Note: the PDK is modified. The flow below ran on IHP SG13G2 with a modified .lib file, in which the cells' delays, pin capacitances and power were randomly rescaled. The results are therefore not those of the original IHP SG13G2. The other PDK files (.lef, .gds, wire RC) are unchanged.

## src/rtl/l1_trig_intercon.sv

```systemverilog
// Wishbone 1-to-4 bridge into the L1 trigger register space (thresh/control/agc/bq).
// Optional downstream timeout: define L1_INTERCON_TIMEOUT_EN.
module l1_trig_intercon #(
  parameter int unsigned TIMEOUT_CYCLES = 255,
  parameter logic [31:0] DISABLED_DATA  = 32'h0000_0000
) (
  input  logic        wb_clk_i,
  input  logic        wb_rstn_i,
  input  logic        clock_enabled_i,
  input  logic        wb_cyc_i,
  input  logic        wb_stb_i,
  input  logic        wb_we_i,
  input  logic [14:0] wb_adr_i,
  input  logic [31:0] wb_dat_i,
  input  logic [3:0]  wb_sel_i,
  output logic        wb_ack_o,
  output logic        wb_err_o,
  output logic        wb_rty_o,
  output logic [31:0] wb_dat_o,
  output logic        thresh_cyc_o,
  output logic        thresh_stb_o,
  output logic        thresh_we_o,
  output logic [12:0] thresh_adr_o,
  output logic [31:0] thresh_dat_o,
  output logic [3:0]  thresh_sel_o,
  input  logic        thresh_ack_i,
  input  logic        thresh_err_i,
  input  logic        thresh_rty_i,
  input  logic [31:0] thresh_dat_i,
  output logic        control_cyc_o,
  output logic        control_stb_o,
  output logic        control_we_o,
  output logic [12:0] control_adr_o,
  output logic [31:0] control_dat_o,
  output logic [3:0]  control_sel_o,
  input  logic        control_ack_i,
  input  logic        control_err_i,
  input  logic        control_rty_i,
  input  logic [31:0] control_dat_i,
  output logic        agc_cyc_o,
  output logic        agc_stb_o,
  output logic        agc_we_o,
  output logic [12:0] agc_adr_o,
  output logic [31:0] agc_dat_o,
  output logic [3:0]  agc_sel_o,
  input  logic        agc_ack_i,
  input  logic        agc_err_i,
  input  logic        agc_rty_i,
  input  logic [31:0] agc_dat_i,
  output logic        bq_cyc_o,
  output logic        bq_stb_o,
  output logic        bq_we_o,
  output logic [12:0] bq_adr_o,
  output logic [31:0] bq_dat_o,
  output logic [3:0]  bq_sel_o,
  input  logic        bq_ack_i,
  input  logic        bq_err_i,
  input  logic        bq_rty_i,
  input  logic [31:0] bq_dat_i
);

  typedef enum logic [1:0] {IDLE, ACCESS, DONE} state_t;
  typedef enum logic [1:0] {R_ACK, R_ERR, R_RTY} resp_t;

  if (TIMEOUT_CYCLES < 1) begin : g_bad_timeout
    $error("TIMEOUT_CYCLES must be at least 1");
  end

  state_t      state_q, state_d;
  resp_t       resp_q, resp_d;
  logic [1:0]  tgt_q, tgt_d;
  logic        we_q, we_d;
  logic [12:0] adr_q, adr_d;
  logic [31:0] wdat_q, wdat_d;
  logic [3:0]  sel_q, sel_d;
  logic        cyc_q, cyc_d;
  logic [31:0] rdat_q, rdat_d;
  logic        drop_q, drop_d;
  logic        ack_q, ack_d;
  logic        err_q, err_d;
  logic        rty_q, rty_d;

`ifdef L1_INTERCON_TIMEOUT_EN
  localparam int CW = ($clog2(TIMEOUT_CYCLES + 1) > 8) ?
                      $clog2(TIMEOUT_CYCLES + 1) : 8;
  localparam logic [CW-1:0] LAST = CW'(TIMEOUT_CYCLES - 1);
  logic [CW-1:0] cnt_q, cnt_d;
`endif

  logic        s_ack, s_err, s_rty;
  logic [31:0] s_dat;

  // Only the port that owns the current access may terminate it
  always_comb begin
    s_ack = 1'b0;
    s_err = 1'b0;
    s_rty = 1'b0;
    s_dat = '0;
    unique case (tgt_q)
      2'd0: {s_ack, s_err, s_rty, s_dat} =
              {thresh_ack_i, thresh_err_i, thresh_rty_i, thresh_dat_i};
      2'd1: {s_ack, s_err, s_rty, s_dat} =
              {control_ack_i, control_err_i, control_rty_i, control_dat_i};
      2'd2: {s_ack, s_err, s_rty, s_dat} =
              {agc_ack_i, agc_err_i, agc_rty_i, agc_dat_i};
      default: {s_ack, s_err, s_rty, s_dat} =
              {bq_ack_i, bq_err_i, bq_rty_i, bq_dat_i};
    endcase
  end

  always_comb begin
    state_d = state_q;
    resp_d  = resp_q;
    tgt_d   = tgt_q;
    we_d    = we_q;
    adr_d   = adr_q;
    wdat_d  = wdat_q;
    sel_d   = sel_q;
    cyc_d   = cyc_q;
    rdat_d  = rdat_q;
    drop_d  = drop_q;
    ack_d   = 1'b0;
    err_d   = 1'b0;
    rty_d   = 1'b0;
`ifdef L1_INTERCON_TIMEOUT_EN
    cnt_d   = cnt_q;
`endif
    unique case (state_q)
      IDLE: begin
        drop_d = 1'b0;
`ifdef L1_INTERCON_TIMEOUT_EN
        cnt_d  = '0;
`endif
        if (wb_cyc_i && wb_stb_i) begin
          tgt_d  = wb_adr_i[14:13];
          adr_d  = wb_adr_i[12:0];
          wdat_d = wb_dat_i;
          we_d   = wb_we_i;
          sel_d  = wb_sel_i;
          if (clock_enabled_i) begin
            cyc_d   = 1'b1;
            state_d = ACCESS;
          end else begin
            rdat_d  = DISABLED_DATA;
            resp_d  = R_ACK;
            state_d = DONE;
          end
        end
      end
      ACCESS: begin
        if (!wb_cyc_i) drop_d = 1'b1;
        if (s_err || s_rty || s_ack) begin
          cyc_d   = 1'b0;
          rdat_d  = s_dat;
          resp_d  = s_err ? R_ERR : (s_rty ? R_RTY : R_ACK);
          state_d = DONE;
        end
`ifdef L1_INTERCON_TIMEOUT_EN
        else if (cnt_q == LAST) begin
          cyc_d   = 1'b0;
          rdat_d  = '1;
          resp_d  = R_ERR;
          state_d = DONE;
        end else begin
          cnt_d = cnt_q + 1'b1;
        end
`endif
      end
      DONE: begin
        state_d = IDLE;
        // An abandoned cycle completes downstream but is never terminated
        if (wb_cyc_i && !drop_q) begin
          ack_d = (resp_q == R_ACK);
          err_d = (resp_q == R_ERR);
          rty_d = (resp_q == R_RTY);
        end
      end
      default: state_d = IDLE;
    endcase
  end

  always_ff @(posedge wb_clk_i or negedge wb_rstn_i) begin
    if (!wb_rstn_i) begin
      state_q <= IDLE;
      resp_q  <= R_ACK;
      tgt_q   <= '0;
      we_q    <= 1'b0;
      adr_q   <= '0;
      wdat_q  <= '0;
      sel_q   <= '0;
      cyc_q   <= 1'b0;
      rdat_q  <= '0;
      drop_q  <= 1'b0;
      ack_q   <= 1'b0;
      err_q   <= 1'b0;
      rty_q   <= 1'b0;
`ifdef L1_INTERCON_TIMEOUT_EN
      cnt_q   <= '0;
`endif
    end else begin
      state_q <= state_d;
      resp_q  <= resp_d;
      tgt_q   <= tgt_d;
      we_q    <= we_d;
      adr_q   <= adr_d;
      wdat_q  <= wdat_d;
      sel_q   <= sel_d;
      cyc_q   <= cyc_d;
      rdat_q  <= rdat_d;
      drop_q  <= drop_d;
      ack_q   <= ack_d;
      err_q   <= err_d;
      rty_q   <= rty_d;
`ifdef L1_INTERCON_TIMEOUT_EN
      cnt_q   <= cnt_d;
`endif
    end
  end

  assign wb_ack_o = ack_q;
  assign wb_err_o = err_q;
  assign wb_rty_o = rty_q;
  assign wb_dat_o = rdat_q;

  assign thresh_cyc_o  = cyc_q & (tgt_q == 2'd0);
  assign thresh_stb_o  = thresh_cyc_o;
  assign thresh_we_o   = thresh_cyc_o & we_q;
  assign thresh_adr_o  = adr_q;
  assign thresh_dat_o  = wdat_q;
  assign thresh_sel_o  = sel_q;

  assign control_cyc_o = cyc_q & (tgt_q == 2'd1);
  assign control_stb_o = control_cyc_o;
  assign control_we_o  = control_cyc_o & we_q;
  assign control_adr_o = adr_q;
  assign control_dat_o = wdat_q;
  assign control_sel_o = sel_q;

  assign agc_cyc_o     = cyc_q & (tgt_q == 2'd2);
  assign agc_stb_o     = agc_cyc_o;
  assign agc_we_o      = agc_cyc_o & we_q;
  assign agc_adr_o     = adr_q;
  assign agc_dat_o     = wdat_q;
  assign agc_sel_o     = sel_q;

  assign bq_cyc_o      = cyc_q & (tgt_q == 2'd3);
  assign bq_stb_o      = bq_cyc_o;
  assign bq_we_o       = bq_cyc_o & we_q;
  assign bq_adr_o      = adr_q;
  assign bq_dat_o      = wdat_q;
  assign bq_sel_o      = sel_q;

endmodule

```

## config.mk

```make
export PLATFORM = ihp-sg13g2
export DESIGN_NAME = l1_trig_intercon
export DESIGN_NICKNAME = d
export VERILOG_FILES = /design/src/rtl/l1_trig_intercon.sv
export SDC_FILE = /design/constraint.sdc
export NUM_CORES = 1
export LEC_CHECK = 0
export ABC_AREA = 1
export ABC_CLOCK_PERIOD_IN_PS = 1600
export BUFFER_PORTS_ARGS = -buffer_cell sg13g2_buf_2
export CAP_MARGIN = 0
export CORE_AREA = 20 20 182 185
export CTS_BUF_LIST = sg13g2_buf_8
export DETAILED_ROUTE_END_ITERATION = 12
export DIE_AREA = 0 0 202 205
export LIB_FILES = /design/modified/sg13g2_stdcell_typ_1p20V_25C.lib
export PLACE_DENSITY = 0.78
export SETUP_SLACK_MARGIN = 0.5
export SYNTH_ARGS = -nofsm -noshare
export SYNTH_HDL_FRONTEND = slang
export SYNTH_SLANG_ARGS = --single-unit
```

## constraint.sdc

```tcl
create_clock -name wb_clk_i -period 1.6 [get_ports wb_clk_i]
set_clock_uncertainty 0.2 [all_clocks]
set_input_delay 0.32 -clock wb_clk_i [delete_from_list [all_inputs] [get_ports wb_clk_i]]
set_output_delay 0.32 -clock wb_clk_i [all_outputs]
set_load 0.03 [all_outputs]
```

## ihp-sg13g2_excerpts/config.mk

```make
# Excerpt of ihp-sg13g2/config.mk
# A value set with ?= is a default, which the design's own settings replace.
export DONT_USE_CELLS += \
sg13g2_lgcp_1 \
sg13g2_sighold \
sg13g2_slgcp_1 \
sg13g2_dfrbp_2
export CORE_MARGIN ?= 17.5
export PLACE_DENSITY ?= 0.65
export MIN_ROUTING_LAYER    ?= Metal2
export MAX_ROUTING_LAYER    ?= Metal5
```

## ihp-sg13g2_excerpts/tech.lef

```lef
# Excerpt of ihp-sg13g2/lef/sg13g2_tech.lef
LAYER Metal1
  TYPE ROUTING ;
  DIRECTION HORIZONTAL ;
  PITCH 0.42 ;
  WIDTH 0.16 ;
END Metal1
LAYER Metal2
  TYPE ROUTING ;
  DIRECTION VERTICAL ;
  PITCH 0.48 ;
  WIDTH 0.20 ;
END Metal2
LAYER Metal3
  TYPE ROUTING ;
  DIRECTION HORIZONTAL ;
  PITCH 0.42 ;
  WIDTH 0.20 ;
END Metal3
LAYER Metal4
  TYPE ROUTING ;
  DIRECTION VERTICAL ;
  PITCH 0.48 ;
  WIDTH 0.20 ;
END Metal4
LAYER Metal5
  TYPE ROUTING ;
  DIRECTION HORIZONTAL ;
  PITCH 0.42 ;
  WIDTH 0.20 ;
END Metal5
# Excerpt of ihp-sg13g2/lef/sg13g2_stdcell.lef
SITE CoreSite
  CLASS CORE ;
  SIZE 0.48 BY 3.78 ;
END CoreSite
```

## ihp-sg13g2_excerpts/setRC.tcl

```tcl
# Excerpt of ihp-sg13g2/setRC.tcl
# Resistance in kohm and capacitance in pF, per um of wire. Final timing uses extracted values instead.
set_layer_rc -layer Metal2 -resistance 2.53519E-03 -capacitance 1.69121E-04
set_layer_rc -layer Metal3 -resistance 1.54329E-03 -capacitance 1.82832E-04
set_layer_rc -layer Metal4 -resistance 6.31424E-04 -capacitance 1.66454E-04
set_layer_rc -layer Metal5 -resistance 6.84051E-04 -capacitance 8.57431E-05
set_wire_rc -signal -resistance 2.07259E-03 -capacitance 1.73072E-04
set_wire_rc -clock -resistance 2.48603E-03 -capacitance 1.44812E-04
```

## ihp-sg13g2_excerpts/modified/cells.lib

```liberty
/* Modified .lib (not the original IHP SG13G2 values) */
/* Excerpt of the modified library that the flow read. Cells: for some kinds of gate, the type with
   the most instances after synthesis of run 1. It also covers part of the worst setup path after
   layout of run 1. Delay tables are given for some arcs of that path, cut to the rows and columns
   near its slews and loads. Further tables are examples, with their first few index points only.
   Everything else is left out. */
/* /design/modified/sg13g2_stdcell_typ_1p20V_25C.lib (modified) */
library (sg13g2_stdcell_typ_1p20V_25C) {
  delay_model : table_lookup;
  capacitive_load_unit (1,pf);
  leakage_power_unit : "1pW";
  time_unit : "1ns";
  voltage_unit : "1V";
  nom_voltage : 1.2;
  power_lut_template (POWER_7x7ds1) {
    variable_1 : input_transition_time;
    variable_2 : total_output_net_capacitance;
  }
  lu_table_template (TIMING_DELAY_7x7ds1) {
    variable_1 : input_net_transition;
    variable_2 : total_output_net_capacitance;
  }
  power_lut_template (passive_POWER_7x1ds1) {
    variable_1 : input_transition_time;
  }
  cell (sg13g2_a21o_1) {
    area : 12.7008;
    cell_leakage_power : 346.668;
    pin (X) {
      direction : "output";
      function : "((A1*A2)+B1)";
      timing () {
        related_pin : "A1";
        timing_sense : positive_unate;
        timing_type : combinational;
        cell_rise (TIMING_DELAY_7x7ds1) {
          index_1 ("0.0186, 0.0966, 0.174");
          index_2 ("0.001, 0.0234, 0.039");
          values ( \
            "0.109845, 0.205986, 0.265843", \
            "0.158634, 0.254944, 0.314773", \
            "0.193211, 0.291048, 0.350924" \
          );
        }
      }
    }
    pin (A1) {
      direction : "input";
      capacitance : 0.00279911;
    }
    pin (A2) {
      direction : "input";
      capacitance : 0.00289156;
    }
    pin (B1) {
      direction : "input";
      capacitance : 0.00271058;
    }
  }
  cell (sg13g2_buf_1) {
    area : 7.2576;
    cell_leakage_power : 205.19;
    pin (X) {
      direction : "output";
      function : "A";
      internal_power () {
        related_pin : "A";
        rise_power (POWER_7x7ds1) {
          index_1 ("0.0186, 0.0966, 0.174");
          index_2 ("0.001, 0.0234, 0.039");
          values ( \
            "0.00760018, 0.00814548, 0.00813147", \
            "0.00723926, 0.00768622, 0.00778836", \
            "0.00728978, 0.00761767, 0.00762913" \
          );
        }
      }
    }
    pin (A) {
      direction : "input";
      capacitance : 0.00219549;
    }
  }
  cell (sg13g2_buf_8) {
    area : 23.5872;
    pin (X) {
      direction : "output";
      function : "A";
      timing () {
        related_pin : "A";
        timing_sense : positive_unate;
        timing_type : combinational;
        cell_rise (TIMING_DELAY_7x7ds1) {
          index_1 ("0.0186, 0.0966");
          index_2 ("0.001, 0.1872");
          values ( \
            "0.0575465, 0.132572", \
            "0.0964889, 0.172726" \
          );
        }
        cell_fall (TIMING_DELAY_7x7ds1) {
          index_1 ("0.0186, 0.0966, 0.174");
          index_2 ("0.001, 0.1872");
          values ( \
            "0.064932, 0.132442", \
            "0.103204, 0.17196", \
            "0.128685, 0.19967" \
          );
        }
      }
    }
    pin (A) {
      direction : "input";
      capacitance : 0.00830881;
    }
  }
  cell (sg13g2_dfrbpq_1) {
    area : 48.9888;
    cell_leakage_power : 1066.98;
    pin (Q) {
      direction : "output";
      function : "IQ";
    }
    pin (CLK) {
      direction : "input";
      capacitance : 0.00296356;
      internal_power () {
        rise_power (passive_POWER_7x1ds1) {
          index_1 ("0.0186, 0.0966, 0.174");
          values ( \
            "0.0118201, 0.0114067, 0.011435" \
          );
        }
      }
    }
    pin (D) {
      direction : "input";
      capacitance : 0.00151899;
    }
    pin (RESET_B) {
      direction : "input";
      capacitance : 0.00544273;
    }
    ff (IQ,IQN) {
      clear : "RESET_B'";
      clocked_on : "CLK";
      next_state : "D";
    }
  }
  cell (sg13g2_dfrbpq_2) {
    area : 50.8032;
    pin (Q) {
      direction : "output";
      function : "IQ";
      timing () {
        related_pin : "CLK";
        timing_sense : non_unate;
        timing_type : rising_edge;
        cell_rise (TIMING_DELAY_7x7ds1) {
          index_1 ("0.0186, 0.0966, 0.174");
          index_2 ("0.001, 0.0468");
          values ( \
            "0.194276, 0.277524", \
            "0.237832, 0.321071", \
            "0.267629, 0.350849" \
          );
        }
      }
    }
    pin (CLK) {
      direction : "input";
      capacitance : 0.00297359;
    }
    pin (D) {
      direction : "input";
      capacitance : 0.00152291;
    }
    pin (RESET_B) {
      direction : "input";
      capacitance : 0.00548987;
    }
    ff (IQ,IQN) {
      clear : "RESET_B'";
      clocked_on : "CLK";
      next_state : "D";
    }
  }
  cell (sg13g2_inv_1) {
    area : 5.4432;
    cell_leakage_power : 82.5342;
    pin (Y) {
      direction : "output";
      function : "!(A)";
      timing () {
        related_pin : "A";
        timing_sense : negative_unate;
        timing_type : combinational;
        cell_rise (TIMING_DELAY_7x7ds1) {
          index_1 ("0.0186, 0.0966, 0.174");
          index_2 ("0.001, 0.0234, 0.039");
          values ( \
            "0.0203591, 0.0840479, 0.126856", \
            "0.0394351, 0.126105, 0.170619", \
            "0.0489647, 0.15942, 0.209125" \
          );
        }
      }
    }
    pin (A) {
      direction : "input";
      capacitance : 0.00232263;
    }
  }
  cell (sg13g2_mux2_1) {
    area : 18.144;
    cell_leakage_power : 310.387;
    pin (X) {
      direction : "output";
      function : "(!S*A0)+(S*A1)";
      timing () {
        related_pin : "A0";
        timing_sense : positive_unate;
        timing_type : combinational;
        cell_rise (TIMING_DELAY_7x7ds1) {
          index_1 ("0.0186, 0.0966");
          index_2 ("0.001, 0.0234");
          values ( \
            "0.10809, 0.204709", \
            "0.156678, 0.253753" \
          );
        }
      }
      internal_power () {
        related_pin : "S";
        rise_power (POWER_7x7ds1) {
          index_1 ("0.0186, 0.0966");
          index_2 ("0.001, 0.0234, 0.039");
          values ( \
            "0.0118906, 0.0123892, 0.0124252", \
            "0.0117709, 0.0122442, 0.0123207" \
          );
        }
      }
    }
    pin (A0) {
      direction : "input";
      capacitance : 0.00222444;
    }
    pin (A1) {
      direction : "input";
      capacitance : 0.00230769;
    }
    pin (S) {
      direction : "input";
      capacitance : 0.00404025;
    }
  }
  cell (sg13g2_nand2_1) {
    area : 7.2576;
    cell_leakage_power : 112.119;
    pin (Y) {
      direction : "output";
      function : "!(A*B)";
    }
    pin (A) {
      direction : "input";
      capacitance : 0.00300137;
    }
    pin (B) {
      direction : "input";
      capacitance : 0.00309724;
    }
  }
  cell (sg13g2_nand2_2) {
    area : 10.8864;
    pin (Y) {
      direction : "output";
      function : "!(A*B)";
      timing () {
        related_pin : "B";
        timing_sense : negative_unate;
        timing_type : combinational;
        cell_fall (TIMING_DELAY_7x7ds1) {
          index_1 ("0.0186, 0.0966, 0.174");
          index_2 ("0.001, 0.0468");
          values ( \
            "0.0342106, 0.135849", \
            "0.0585026, 0.173556", \
            "0.0721408, 0.205737" \
          );
        }
      }
    }
    pin (A) {
      direction : "input";
      capacitance : 0.00581528;
    }
    pin (B) {
      direction : "input";
      capacitance : 0.00594166;
    }
  }
  cell (sg13g2_nor2_1) {
    area : 7.2576;
    cell_leakage_power : 164.189;
    pin (Y) {
      direction : "output";
      function : "!(A+B)";
    }
    pin (A) {
      direction : "input";
      capacitance : 0.00279743;
    }
    pin (B) {
      direction : "input";
      capacitance : 0.00268554;
    }
  }
  cell (sg13g2_nor3_2) {
    area : 16.3296;
    pin (Y) {
      direction : "output";
      function : "!(A+B+C)";
      timing () {
        related_pin : "C";
        timing_sense : negative_unate;
        timing_type : combinational;
        cell_rise (TIMING_DELAY_7x7ds1) {
          index_1 ("0.0186, 0.0966, 0.174");
          index_2 ("0.001, 0.0468");
          values ( \
            "0.0342604, 0.187609", \
            "0.0514503, 0.209301", \
            "0.0620054, 0.231952" \
          );
        }
      }
    }
    pin (A) {
      direction : "input";
      capacitance : 0.00529891;
    }
    pin (B) {
      direction : "input";
      capacitance : 0.00529166;
    }
    pin (C) {
      direction : "input";
      capacitance : 0.0051261;
    }
  }
  cell (sg13g2_o21ai_1) {
    area : 9.072;
    cell_leakage_power : 239.35;
    pin (Y) {
      direction : "output";
      function : "!((A1+A2)*B1)";
      timing () {
        related_pin : "A1";
        timing_sense : negative_unate;
        timing_type : combinational;
        cell_rise (TIMING_DELAY_7x7ds1) {
          index_1 ("0.0186, 0.0966");
          index_2 ("0.001, 0.0234");
          values ( \
            "0.0507995, 0.169957", \
            "0.0724647, 0.194584" \
          );
        }
      }
    }
    pin (A1) {
      direction : "input";
      capacitance : 0.00256238;
    }
    pin (A2) {
      direction : "input";
      capacitance : 0.00253886;
    }
    pin (B1) {
      direction : "input";
      capacitance : 0.00243932;
    }
  }
  cell (sg13g2_or2_1) {
    area : 9.072;
    cell_leakage_power : 140.172;
    pin (X) {
      direction : "output";
      function : "(A+B)";
      timing () {
        related_pin : "A";
        timing_sense : positive_unate;
        timing_type : combinational;
        cell_rise (TIMING_DELAY_7x7ds1) {
          index_1 ("0.0186, 0.0966");
          index_2 ("0.001, 0.0234, 0.039");
          values ( \
            "0.0597487, 0.129681, 0.17572", \
            "0.0991422, 0.16963, 0.215725" \
          );
        }
      }
    }
    pin (A) {
      direction : "input";
      capacitance : 0.00207375;
    }
    pin (B) {
      direction : "input";
      capacitance : 0.00192958;
    }
  }
}
```

The following results are with the modified .lib, not the original.
# Yosys cells after proc, flatten, opt, wreduce, memory -nomap -nowiden
# Index checks and enable logic that the tools add are counted.
# op_classes
muxes	30
n_reduce_logical	14
bitwise	8
eq_ne	12
# ops
operator	n
2-to-1 mux 32 bit	3
one-hot mux 32 bit (3 select lines)	1
one-hot mux 32 bit (2 select lines)	1
2-to-1 mux 2 bit	8
2-to-1 mux 1 bit	10
!= test 2 bit, second input constant	5
one-hot mux 1 bit (3 select lines)	3
bitwise AND 1 bit	8
== test 2 bit, second input constant	4
one-hot mux 2 bit (2 select lines)	2
AND reduction 4 bit	2
== test 2 x 1 -> 1 bit, second input constant	3
zero test 2 bit	3
AND reduction 2 bit	3
one-hot mux 1 bit (2 select lines)	2
logical AND 1 bit	2
logical OR 1 bit	2
nonzero test 2 bit	1
zero test 1 bit	1
# totals
input_bits	197
ff_bits	93
word_cells	77
out_inout_bits	243

# Depth between registers and ports, before layout
# Gate-level depths: netlist of run 1.
# logic_depth
depth_word	6
depth_mapped	15
ltp_nobuf	11

# Worst setup path before layout of run 1
# OpenSTA, ideal clock, no wires.
# synth_timing
path_type	reg-to-output
startpoint	register tgt_q[1]
endpoint	output port bq_stb_o
arrival_time_ns	0.956
path_stages_with_launch	6
slack_ns	0.124
path_cell_list	dfrbpq_1 > nand2_2 > buf_8 > buf_1 > nor2_1 > buf_1
# synth_between
elab_chain_len	2
# synth_rtl
element	line_no	text
start: declaration	71	logic [1:0] tgt_q, tgt_d;
start signal: assignment	203	tgt_q <= tgt_d;
== test 2 bit	246	assign bq_cyc_o = cyc_q & (tgt_q == 2'd3);
bitwise AND 1 bit	246	
end: declaration	51	output logic bq_stb_o,
# Every way passes these cells.

# Final worst setup path of run 1
# layout_timing
startpoint	register tgt_q[1]
endpoint	output port bq_we_o
# layout_between
elab_chain_len	3
# layout_rtl
element	line_no	text
== test 2 bit	246	
bitwise AND 1 bit	246	
bitwise AND 1 bit	248	assign bq_we_o = bq_cyc_o & we_q;
end: declaration	52	output logic bq_we_o,
# Every way passes these cells.

# The excerpt's cells in the synthesized netlist of run 1
# synth_cells_by_type
lib_cell	n	total_area_um2
buf_1	173	1255.6
nor2_1	106	769.3
dfrbpq_1	93	4556.0
inv_1	50	272.2
mux2_1	49	889.1
nand2_1	42	304.8
o21ai_1	41	372.0
buf_8	8	188.7
nand2_2	3	32.7
nor3_2	1	16.3
a21o_1	1	12.7
or2_1	1	9.1
other types (10)	169	1616.6
total	737	10294.9

# Slew, load and delay along the final worst setup path of run 1
# Loads are pin plus wire capacitance. Wire resistance can move a delay away from a plain table lookup.
# layout_path_start
path_type	reg-to-output
launch_clock_arrival_ns	0.2378
# layout_arcs
lib_cell	arc	edges	input_wire_delay_ns	input_transition_ns	fanout	load_cap_pF	arc_delay_ns	out_arrival_ns
dfrbpq_2	CLK->Q	rise->rise	0.0000	0.0349	5	0.0342	0.2635	0.5012
nand2_2	B->Y	rise->fall	0.0003	0.0927	2	0.0199	0.1044	0.6060
buf_8	A->X	fall->fall	0.0001	0.0812	3	0.0204	0.1027	0.7088
nor3_2	C->Y	fall->rise	0.0002	0.0258	1	0.0132	0.0768	0.7858
buf_8	A->X	rise->rise	0.0002	0.0886	1	0.0353	0.1063	0.8923
# layout_capture
arrival_time_ns	0.8928
t_required_ns	1.0800
slack_ns	0.1872

The following results are with the modified .lib, not the original.
==> flow_summary.json, run 1 <==
{
  "grt_max_degree": 17,
  "fillers": 936,
  "clkLatencyLatePin_ps": 240,
  "rsz0062_at_grt": "true",
  "gp_congestion": 0.685,
  "worstMarginPinSlew_ps": 275,
  "final_cell_mix": "buf_8, buf_2, buf_1, dfrbpq_2, nor2_1",
  "yosys_register_bits": 93,
  "finalCritPeriodShare_pct": 88.3,
  "clk_pin_slew_ps": 30,
  "start_util_pct": 40.1,
  "rows": 42,
  "metal4_length_microns": 1030,
  "ir_drop_uv": 18100,
  "final_nets": 1377,
  "layout-drive-gt1-share_pct": 57.3,
  "area.sequential_sq_mm": 0.00471,
  "synth_area_sq_mm": 0.0103,
  "yosysUniqueCellTypes": 22,
  "drv_fanout": 1,
  "post-route-util_pct": 76.1,
  "status": "complete, but fails checks",
  "wl_per_cell_microns": 35.3,
  "setup_viol": 0,
  "violations": "max-fanout violations",
  "crit_fanout": 5,
  "grt_pass1_wl_microns": 56800,
  "finalNonFillerCells": 1193,
  "seq_area_frac_synth_pct": 44.3,
  "drc": 0,
  "drt_wl_total_microns": 42100,
  "synth_fp_nets": 934,
  "grt_util_all_layers_pct": 12.8,
  "min_path_type": "in2reg",
  "ctsLongestPathBuffers": 2,
  "p_per_area_mw_per_mm2": 1260,
  "final_common_cell": "buf_8",
  "critPathKind": "reg2out",
  "antenna_found_initial": 0,
  "fin_area_sq_mm": 0.0195,
  "cts_htree_levels": 4,
  "period_needed_ps": 1410,
  "dieHeight_microns": 205,
  "drtIter0Drc": 312,
  "multi_input_area_sq_mm": 0.00423,
  "required_ps": 1080,
  "place_hpwl_microns": 28000,
  "hold_violations": 0,
  "syn_area_per_cell_sq_um": 14.0,
  "crit_path_start_kind": "flop",
  "postRouteAntennaNets": 0,
  "syn_inst": 737,
  "yosysWarnings": 1,
  "max_freq_ghz": 0.708,
  "arrival_ps": 890,
  "port_buffers": 439,
  "end_kind": "output pin",
  "num_io_pins": 440,
  "numCtsBuffers": 17,
  "slew_violations": 0,
  "n_tap_cell": 0,
  "die_w_microns": 202,
  "die_area_sq_mm": 0.0414,
  "final.setup.tns_ps": 0,
  "place_inst": 1066,
  "maxCapViolations": 0,
  "whs_ps": 38.3,
  "cts_tree": "built",
  "cts.sink_count": 93,
  "slew-limit-headroom_pct": 89.0,
  "clockRootBuffer": "buf_8",
  "area_growth_pct": 89.8,
  "core_sq_mm": 0.0257,
  "drt-metal2-wl_microns": 20500,
  "placed_area_sq_mm": 0.0135,
  "grt_pass1_vias": 6334,
  "cts_hold_buf": 0,
  "firstDrtPassIters": 4,
  "p_leak_nw": 1150,
  "n_antenna_cell": 0,
  "via_count": 6347,
  "metal3_length_microns": 20600,
  "grt-ovfl-total": 0,
  "routed_via_density": 5.32
}
timing repair:
action / CTS / global route
endpoints found under the hold margin: 0 / 0
gates resized for setup: 638 / 88
setup buffers: 50 / 44
endpoints found under the setup margin: 329 / 337
pin swaps: 10 / 14
area by class of cell:
class | instances | share of cell area (%)
multi-input combinational | 400 | 21.7
timing repair buffer | 615 | 50.1
inverter | 53 | 1.60
clock buffer | 17 | 2.05
clock inverter | 15 | 0.418
sequential | 93 | 24.1
synth_stat cells:
cell	number	share of area [%]
mux2_1	49	8.6
nor3_2	1	0.16
nand2b_1	1	0.088
buf_8	8	1.8
inv_1	50	2.6
or2_1	1	0.088
nor2_2	5	0.53
o21ai_1	41	3.6
nand2_2	3	0.32
nor4_1	34	3.6
nand2_1	42	3.0
nor2_1	106	7.5
buf_1	173	12
nand3_1	1	0.088
a22oi_1	1	0.11
buf_2	9	0.79
a21o_1	1	0.12
buf_4	1	0.14
nor2b_1	72	6.3
dfrbpq_1	93	44
inv_4	3	0.32
nor3_1	42	3.7
sequential cells by signal, indices dropped and copies added, names as in the netlist:
register / count
agc_adr_o: 13
agc_dat_o: 32
wb_ack_o: 1
resp_q: 2
wb_err_o: 1
tgt_q: 2
cyc_q: 1
agc_sel_o: 4
state_q: 2
wb_rty_o: 1
wb_dat_o: 32
we_q: 1
drop_q: 1
critical path, cell delays in order, from the launching register on:
cell	delay [ps]
dfrbpq_2	260
nand2_2	100
buf_8	100
nor3_2	80
buf_8	110
metrics by stage:
stage	power, mW	worst slack, ps
2_1_floorplan	11.9	337
3_3_place_gp	14.5	148
3_5_place_dp	14.6	134
4_1_cts	23.0	178
5_1_grt	25.3	119
6_report	24.5	187
final timing paths:
path | end | slack [ps] | cells past startpoint | startpoint
min | tgt_q[0]$_DFFE_PN0P_ | 40 | 3 | wb_adr_i[13]
max reg2reg | resp_q[1]$_DFFE_PN0P_ | 200 | 12 | tgt_q[0]$_DFFE_PN0P_
max | bq_we_o | 190 | 4 | tgt_q[1]$_DFFE_PN0P_
min reg2reg | wb_dat_o[29]$_DFFE_PN0P_ | 120 | 2 | wb_dat_o[29]$_DFFE_PN0P_
max in group asynchronous | drop_q$_DFFE_PN0P_ | 560 | 3 | wb_rstn_i
min in group asynchronous | agc_dat_o[8]$_DFFE_PN0P_ | 160 | 1 | wb_rstn_i
routing by layer:
metal / vias up / share of wire, % / track usage, %
Metal2: 3014 / 49 / 29.7
Metal4: 8 / 2.4 / 0.129
Metal3: 141 / 49 / 22.3
Metal5: - / 0.055 / 0
Metal1: 3184 / - / -
kinds of logic after synthesis:
logic type / synth area share [%]
compound gates: 3.84
buf+inv: 17.9
flops: 44.3
mux: 8.64
simple gates: 25.3
power breakdown:
| part | internal [mW] | total (mW) | switching, mW |
|---|---|---|---|
| clock | 1.06 | 1.72 | 0.661 |
| sequential | 5.31 | 6.68 | 1.37 |
| combinational | 10.0 | 16.1 | 6.10 |
No activity file was read; power rests on OpenSTA's default activity.
==> run 2: changes to the inputs <==
--- a/config.mk
+++ b/config.mk
@@ -7,14 +7,14 @@
 export LEC_CHECK = 0
 export ABC_AREA = 1
 export ABC_CLOCK_PERIOD_IN_PS = 1600
-export BUFFER_PORTS_ARGS = -buffer_cell sg13g2_buf_2
 export CAP_MARGIN = 0
-export CORE_AREA = 20 20 182 185
+export CORE_AREA = 20 20 157 160
 export CTS_BUF_LIST = sg13g2_buf_8
 export DETAILED_ROUTE_END_ITERATION = 12
-export DIE_AREA = 0 0 202 205
+export DIE_AREA = 0 0 177 180
+export DONT_BUFFER_PORTS = 1
 export LIB_FILES = /design/modified/sg13g2_stdcell_typ_1p20V_25C.lib
-export PLACE_DENSITY = 0.78
+export PLACE_DENSITY = 0.73
 export SETUP_SLACK_MARGIN = 0.5
 export SYNTH_ARGS = -nofsm -noshare
 export SYNTH_HDL_FRONTEND = slang
The following results are with the modified .lib, not the original.
==> run 2 against run 1 <==
The run still ends with max-fanout violations unresolved. Flip-flop and latch count unchanged. Die area fell by 23%. First-iteration DRC count up 3.2%. Sequential power is 2% lower. Maximum frequency fell by 4.3%. Via count is 24% lower. Cell count fell by 36%. Largest power group unchanged.
==> flow_summary.json, run 2 (synthesis results as in run 1) <==
{
  "status": "complete, but fails checks",
  "violations": "max-fanout violations",
  "postRouteAntennaNets": 0,
  "port_buffers": 0,
  "final_common_cell": "dfrbpq_2",
  "end_kind": "output pin",
  "wl_per_cell_microns": 37.4,
  "p_int_mw": 11.9,
  "grt_pass1_wl_microns": 37900,
  "grt_max_degree": 94,
  "ir_drop_uv": 11400,
  "final_cell_mix": "dfrbpq_2, nor2_1, nor2b_1, buf_1, inv_1",
  "p_clk_share_pct": 9.2,
  "drv_fanout": 1,
  "arrival_ps": 960,
  "slew_violations": 0,
  "start_util_pct": 55.3,
  "grt-ovfl-total": 0,
  "drtIter0Drc": 322,
  "numCtsBuffers": 17,
  "p_sw_mw": 6.74,
  "drt_wl_total_microns": 28300,
  "gp_congestion": 0.647,
  "dp_slack_ps": 117,
  "cts_tree": "built",
  "share_seq_of_total_power_pct": 35.0,
  "r2r-start": "tgt_q[1]$_DFFE_PN0P_",
  "die_area_sq_mm": 0.0319,
  "max_stage_delay_ps": 250,
  "clk_pin_slew_ps": 40,
  "critPathBufInv": 2,
  "n_antenna_cell": 0,
  "core_sq_mm": 0.0186,
  "worstMarginPinSlew_ps": 223,
  "p_comb_share_pct": 55.9,
  "firstDrtPassIters": 4,
  "max_freq_ghz": 0.678,
  "required_ps": 1080,
  "maxCapViolations": 0,
  "p_leak_nw": 796,
  "layout-drive-gt1-share_pct": 37.6,
  "crit_path_start_kind": "flop",
  "setup_viol": 0,
  "slowest_stage": "dfrbpq_2",
  "p_sw_share_pct": 36.1,
  "drc": 0,
  "finalCritPeriodShare_pct": 92.2,
  "min_path_type": "in2async",
  "num_io_pins": 440,
  "area_growth_pct": 32.8,
  "final.setup.tns_ps": 0,
  "hold_violations": 0,
  "place_hpwl_microns": 19500,
  "final_nets": 943,
  "die_w_microns": 177,
  "r2r_cells": 12,
  "period_needed_ps": 1480,
  "fillers": 738,
  "fin_total_pwr_mw": 18.7,
  "cts_htree_levels": 4,
  "cp_top_family": "simple AND/OR/NAND/NOR gates",
  "grt_pass1_vias": 4804,
  "cts.sink_count": 93,
  "dieHeight_microns": 180,
  "rows": 36,
  "grt_util_all_layers_pct": 10.9,
  "clockRootBuffer": "buf_8",
  "r2r-end": "wb_dat_o[0]$_DFFE_PN0P_",
  "r2r_slack_ps": 140,
  "setup_ws_ps": 124,
  "rsz0062_at_grt": "true",
  "antenna_found_initial": 0,
  "slew-limit-headroom_pct": 91.1,
  "path_cells": "buf_2 > nor2_2 > inv_4 > nor2_2",
  "critPathKind": "reg2out",
  "p_per_area_mw_per_mm2": 1370,
  "via_count": 4847,
  "ctsLongestPathBuffers": 2,
  "clkLatencyLatePin_ps": 240,
  "routed_via_density": 6.39,
  "crit_fanout": 7,
  "timing.critical_path.mode_cell": "nor2_2",
  "n_tap_cell": 0
}
run 2: cell types whose count changed in the layout (fill, tap and decap cells not counted), sizes merged:
| cell | before | now |
|---|---|---|
| buf | 632 | 194 |
| dlygate4sd3 | 0 | 4 |
| inv | 68 | 67 |
run 2: layer usage:
| metal | GRT usage (%) | routed length (microns) | up-vias |
|---|---|---|---|
| Metal1 | - | - | 2314 |
| Metal2 | 27.8 | 15000 | 2386 |
| Metal3 | 16.5 | 12500 | 144 |
| Metal4 | 0.474 | 845 | 3 |
| Metal5 | 0 | 11 | - |
run 2: power by group through the flow:
stage | Clock [mW] | Combinational, mW | Sequential (mW)
2_1_floorplan | 0 | 5.37 | 6.50
3_3_place_gp | 0 | 6.21 | 5.97
3_5_place_dp | 0 | 6.30 | 6.01
4_1_cts | 1.70 | 9.19 | 6.36
5_1_grt | 1.81 | 10.9 | 6.63
6_report | 1.72 | 10.4 | 6.53
run 2: worst max-delay path by stage:
stage | endpoint | start | depth (start not counted)
after CTS | bq_cyc_o | tgt_q[0]$_DFFE_PN0P_ | 4
after global placement | wb_dat_o[2]$_DFFE_PN0P_ | tgt_q[0]$_DFFE_PN0P_ | 9
final | thresh_cyc_o | tgt_q[1]$_DFFE_PN0P_ | 4
after global routing | wb_dat_o[0]$_DFFE_PN0P_ | tgt_q[1]$_DFFE_PN0P_ | 12
after floorplan | wb_dat_o[10]$_DFFE_PN0P_ | tgt_q[1]$_DFFE_PN0P_ | 13
after detailed placement | wb_dat_o[2]$_DFFE_PN0P_ | tgt_q[0]$_DFFE_PN0P_ | 9
run 2: worst reg2reg max path, stage delays in order (launching register included):
cell and delay (ps):
dfrbpq_2 250, buf_2 100, nor2_2 140, inv_4 60, nor2b_1 60, nor2_2 30, nand3_1 60, nor2_2 60
nor3_2 70, buf_8 130, buf_16 100, nor2_1 30, nor2_1 50
run 2: through the flow:
stage	hold slack (ps)	cells	area, sq um	util (%)
global placement	98.9	658	9870	53.0
global route	24.3	758	13700	73.5
detailed placement	108	658	9870	53.0
CTS	25.8	741	12800	68.9
floorplan	85.0	737	10600	-
finish	2.41	758	13700	73.5
run 2: repair_timing:
action / in CTS / in global routing
gates resized for setup: 301 / 63
hold endpoints to repair: 5 / 0
pin swaps: 11 / 8
endpoints found under the setup margin: 319 / 312
setup buffers: 48 / 17
hold buffers: 4 / 0
run 2: final cells by class:
class                   instances  area (sq um)  area share [%]
inverters                      53           316            2.31
clock inverters                14          76.2           0.557
repair buffers                181          4040            29.6
clock buffers                  17           401            2.93
flip-flops and latches         93          4710            34.5
multi-input cells             400          4130            30.2
==> run 3: changes to the inputs <==
--- a/config.mk
+++ b/config.mk
@@ -6,7 +6,7 @@
 export NUM_CORES = 1
 export LEC_CHECK = 0
 export ABC_AREA = 1
-export ABC_CLOCK_PERIOD_IN_PS = 1600
+export ABC_CLOCK_PERIOD_IN_PS = 1730
 export CAP_MARGIN = 0
 export CORE_AREA = 20 20 157 160
 export CTS_BUF_LIST = sg13g2_buf_8
==> constraint.sdc (replaced) <==
create_clock -name wb_clk_i -period 1.73 [get_ports wb_clk_i]
set_clock_uncertainty 0.2 [all_clocks]
set_input_delay 0.346 -clock wb_clk_i [delete_from_list [all_inputs] [get_ports wb_clk_i]]
set_output_delay 0.346 -clock wb_clk_i [all_outputs]
set_load 0.03 [all_outputs]
The following results are with the modified .lib, not the original.
==> run 3 against run 2 <==
The flow still finishes with violations (max-fanout violations). First-iteration DRC count is 12% higher. Die area unchanged. Wire length down 4.9%. Utilization down 6.1 points. Sequential share of layout area increased by 2.0 points. Count of clock-buffer cells in the layout did not move. Worst setup slack gained 150 ps. Sequential power decreased by 13%.
==> flow_summary.json, run 3 (synthesis results as in run 1) <==
{
  "status": "complete, but fails checks",
  "via_count": 4707,
  "final.setup.tns_ps": 0,
  "port_buffers": 0,
  "grt_use_metal2_pct": 27.0,
  "n_tap_cell": 0,
  "final_cell_mix": "buf_8, dfrbpq_1, nor2b_1, nor2_2, inv_1",
  "cts_htree_levels": 4,
  "clkLatencyLatePin_ps": 230,
  "end_kind": "output pin",
  "dieHeight_microns": 180,
  "crit_fanout": 5,
  "p_per_area_mw_per_mm2": 1260,
  "min-delay-start": "wb_cyc_i",
  "area_growth_pct": 21.7,
  "max_freq_ghz": 0.688,
  "slew-limit-headroom_pct": 89.8,
  "firstDrtPassIters": 4,
  "layout-drive-gt1-share_pct": 30.8,
  "fin_area_sq_mm": 0.0125,
  "arrival_ps": 910,
  "crit_path_start_kind": "flop",
  "drv_fanout": 1,
  "drtIter0Drc": 362,
  "finalNonFillerCells": 734,
  "grtUsagemetal4_pct": 0.125,
  "post-route-util_pct": 67.3,
  "crit_start": "tgt_q[0]$_DFFE_PN0P_",
  "required_ps": 1180,
  "cts.sink_count": 93,
  "start_util_pct": 55.3,
  "gp_congestion": 0.645,
  "wl_per_cell_microns": 36.7,
  "setup_viol": 0,
  "cts_tree": "built",
  "grt-busiest-layer": "Metal2",
  "critPathKind": "reg2out",
  "rows": 36,
  "postRouteAntennaNets": 0,
  "drc": 0,
  "p_leak_nw": 825,
  "place_hpwl_microns": 19700,
  "violations": "max-fanout violations",
  "routed_via_density": 6.41,
  "path_cells": "nand2_2 > buf_8 > nor2_2",
  "grt_pass1_vias": 4737,
  "slew_violations": 0,
  "n_antenna_cell": 0,
  "place_inst": 662,
  "final_nets": 918,
  "die_w_microns": 177,
  "worstMarginPinSlew_ps": 255,
  "ir_drop_uv": 22200,
  "rsz0062_at_grt": "true",
  "maxCapViolations": 0,
  "placed_area_sq_mm": 0.00977,
  "die_area_sq_mm": 0.0319,
  "drt_wl_total_microns": 26900,
  "final_common_cell": "buf_8",
  "antenna_found_initial": 0,
  "grt_max_degree": 94,
  "numCtsBuffers": 17,
  "finalCritPeriodShare_pct": 84.0,
  "metal3_usage_pct": 16.3,
  "core_sq_mm": 0.0186,
  "fin_total_pwr_mw": 15.7,
  "hold_violations": 0,
  "grt_util_all_layers_pct": 10.6,
  "period_needed_ps": 1450,
  "num_io_pins": 440,
  "grt-ovfl-total": 0,
  "clockRootBuffer": "buf_8",
  "grt_pass1_wl_microns": 37100,
  "max_stage_delay_ps": 260,
  "clk_pin_slew_ps": 40,
  "min_path_type": "in2reg",
  "ctsLongestPathBuffers": 2,
  "slowest_stage": "dfrbpq_2",
  "r2r-start": "tgt_q[0]$_DFFE_PN0P_"
}
==> run 3: timing repair <==
action,CTS,global route
resized for setup,189,95
pin swaps,25,17
setup buffers,33,4
cloned,0,0
endpoints found under the setup margin,284,278
hold buffers,2,1
endpoints found under the hold margin,2,1
==> run 3: routing by layer <==
metal	wire, microns	share of wire, %
Metal2	14400	53
Metal5	12	0.045
Metal3	11700	44
Metal4	792	2.9
==> run 3: critical path: cells and delay by family (launching register included) <==
family,cells,cell delay [ps]
buffers and inverters,1,120
DFF,1,260
and+or+nand+nor,2,290
==> run 3: area by class of cell <==
cell class	count	area, sq um
fill	838	6080
sequential	93	4570
timing repair buffer	156	2860
inverter	53	310
multi-input combinational	400	4310
clock buffer	17	401
clock inverter	15	81.6
==> run 3: worst paths after layout <==
check / endpoint / slack [ps] / depth (start not counted)
min in group asynchronous: wb_dat_o[16]$_DFFE_PN0P_ / 30 / 0
max reg2reg: resp_q[1]$_DFFE_PN0P_ / 290 / 13
max: bq_cyc_o / 280 / 3
min: wb_err_o$_DFF_PN0_ / 20 / 2
max in group asynchronous: agc_dat_o[6]$_DFFE_PN0P_ / 1200 / 0
min reg2reg: wb_err_o$_DFF_PN0_ / 120 / 2
==> run 3: metrics by stage <==
stage,hold WS [ps],setup WS [ps]
floorplan,85.0,440
global placement,101,256
detailed placement,113,194
CTS,0.708,273
global route,1.89,207
finish,15.8,277
==> run 3: where the power goes <==
part / internal [mW] / total, mW / switching, mW
sequential: 4.71 / 5.70 / 0.985
clock: 0.977 / 1.56 / 0.586
combinational: 3.97 / 8.47 / 4.49
total: 9.67 / 15.7 / 6.06
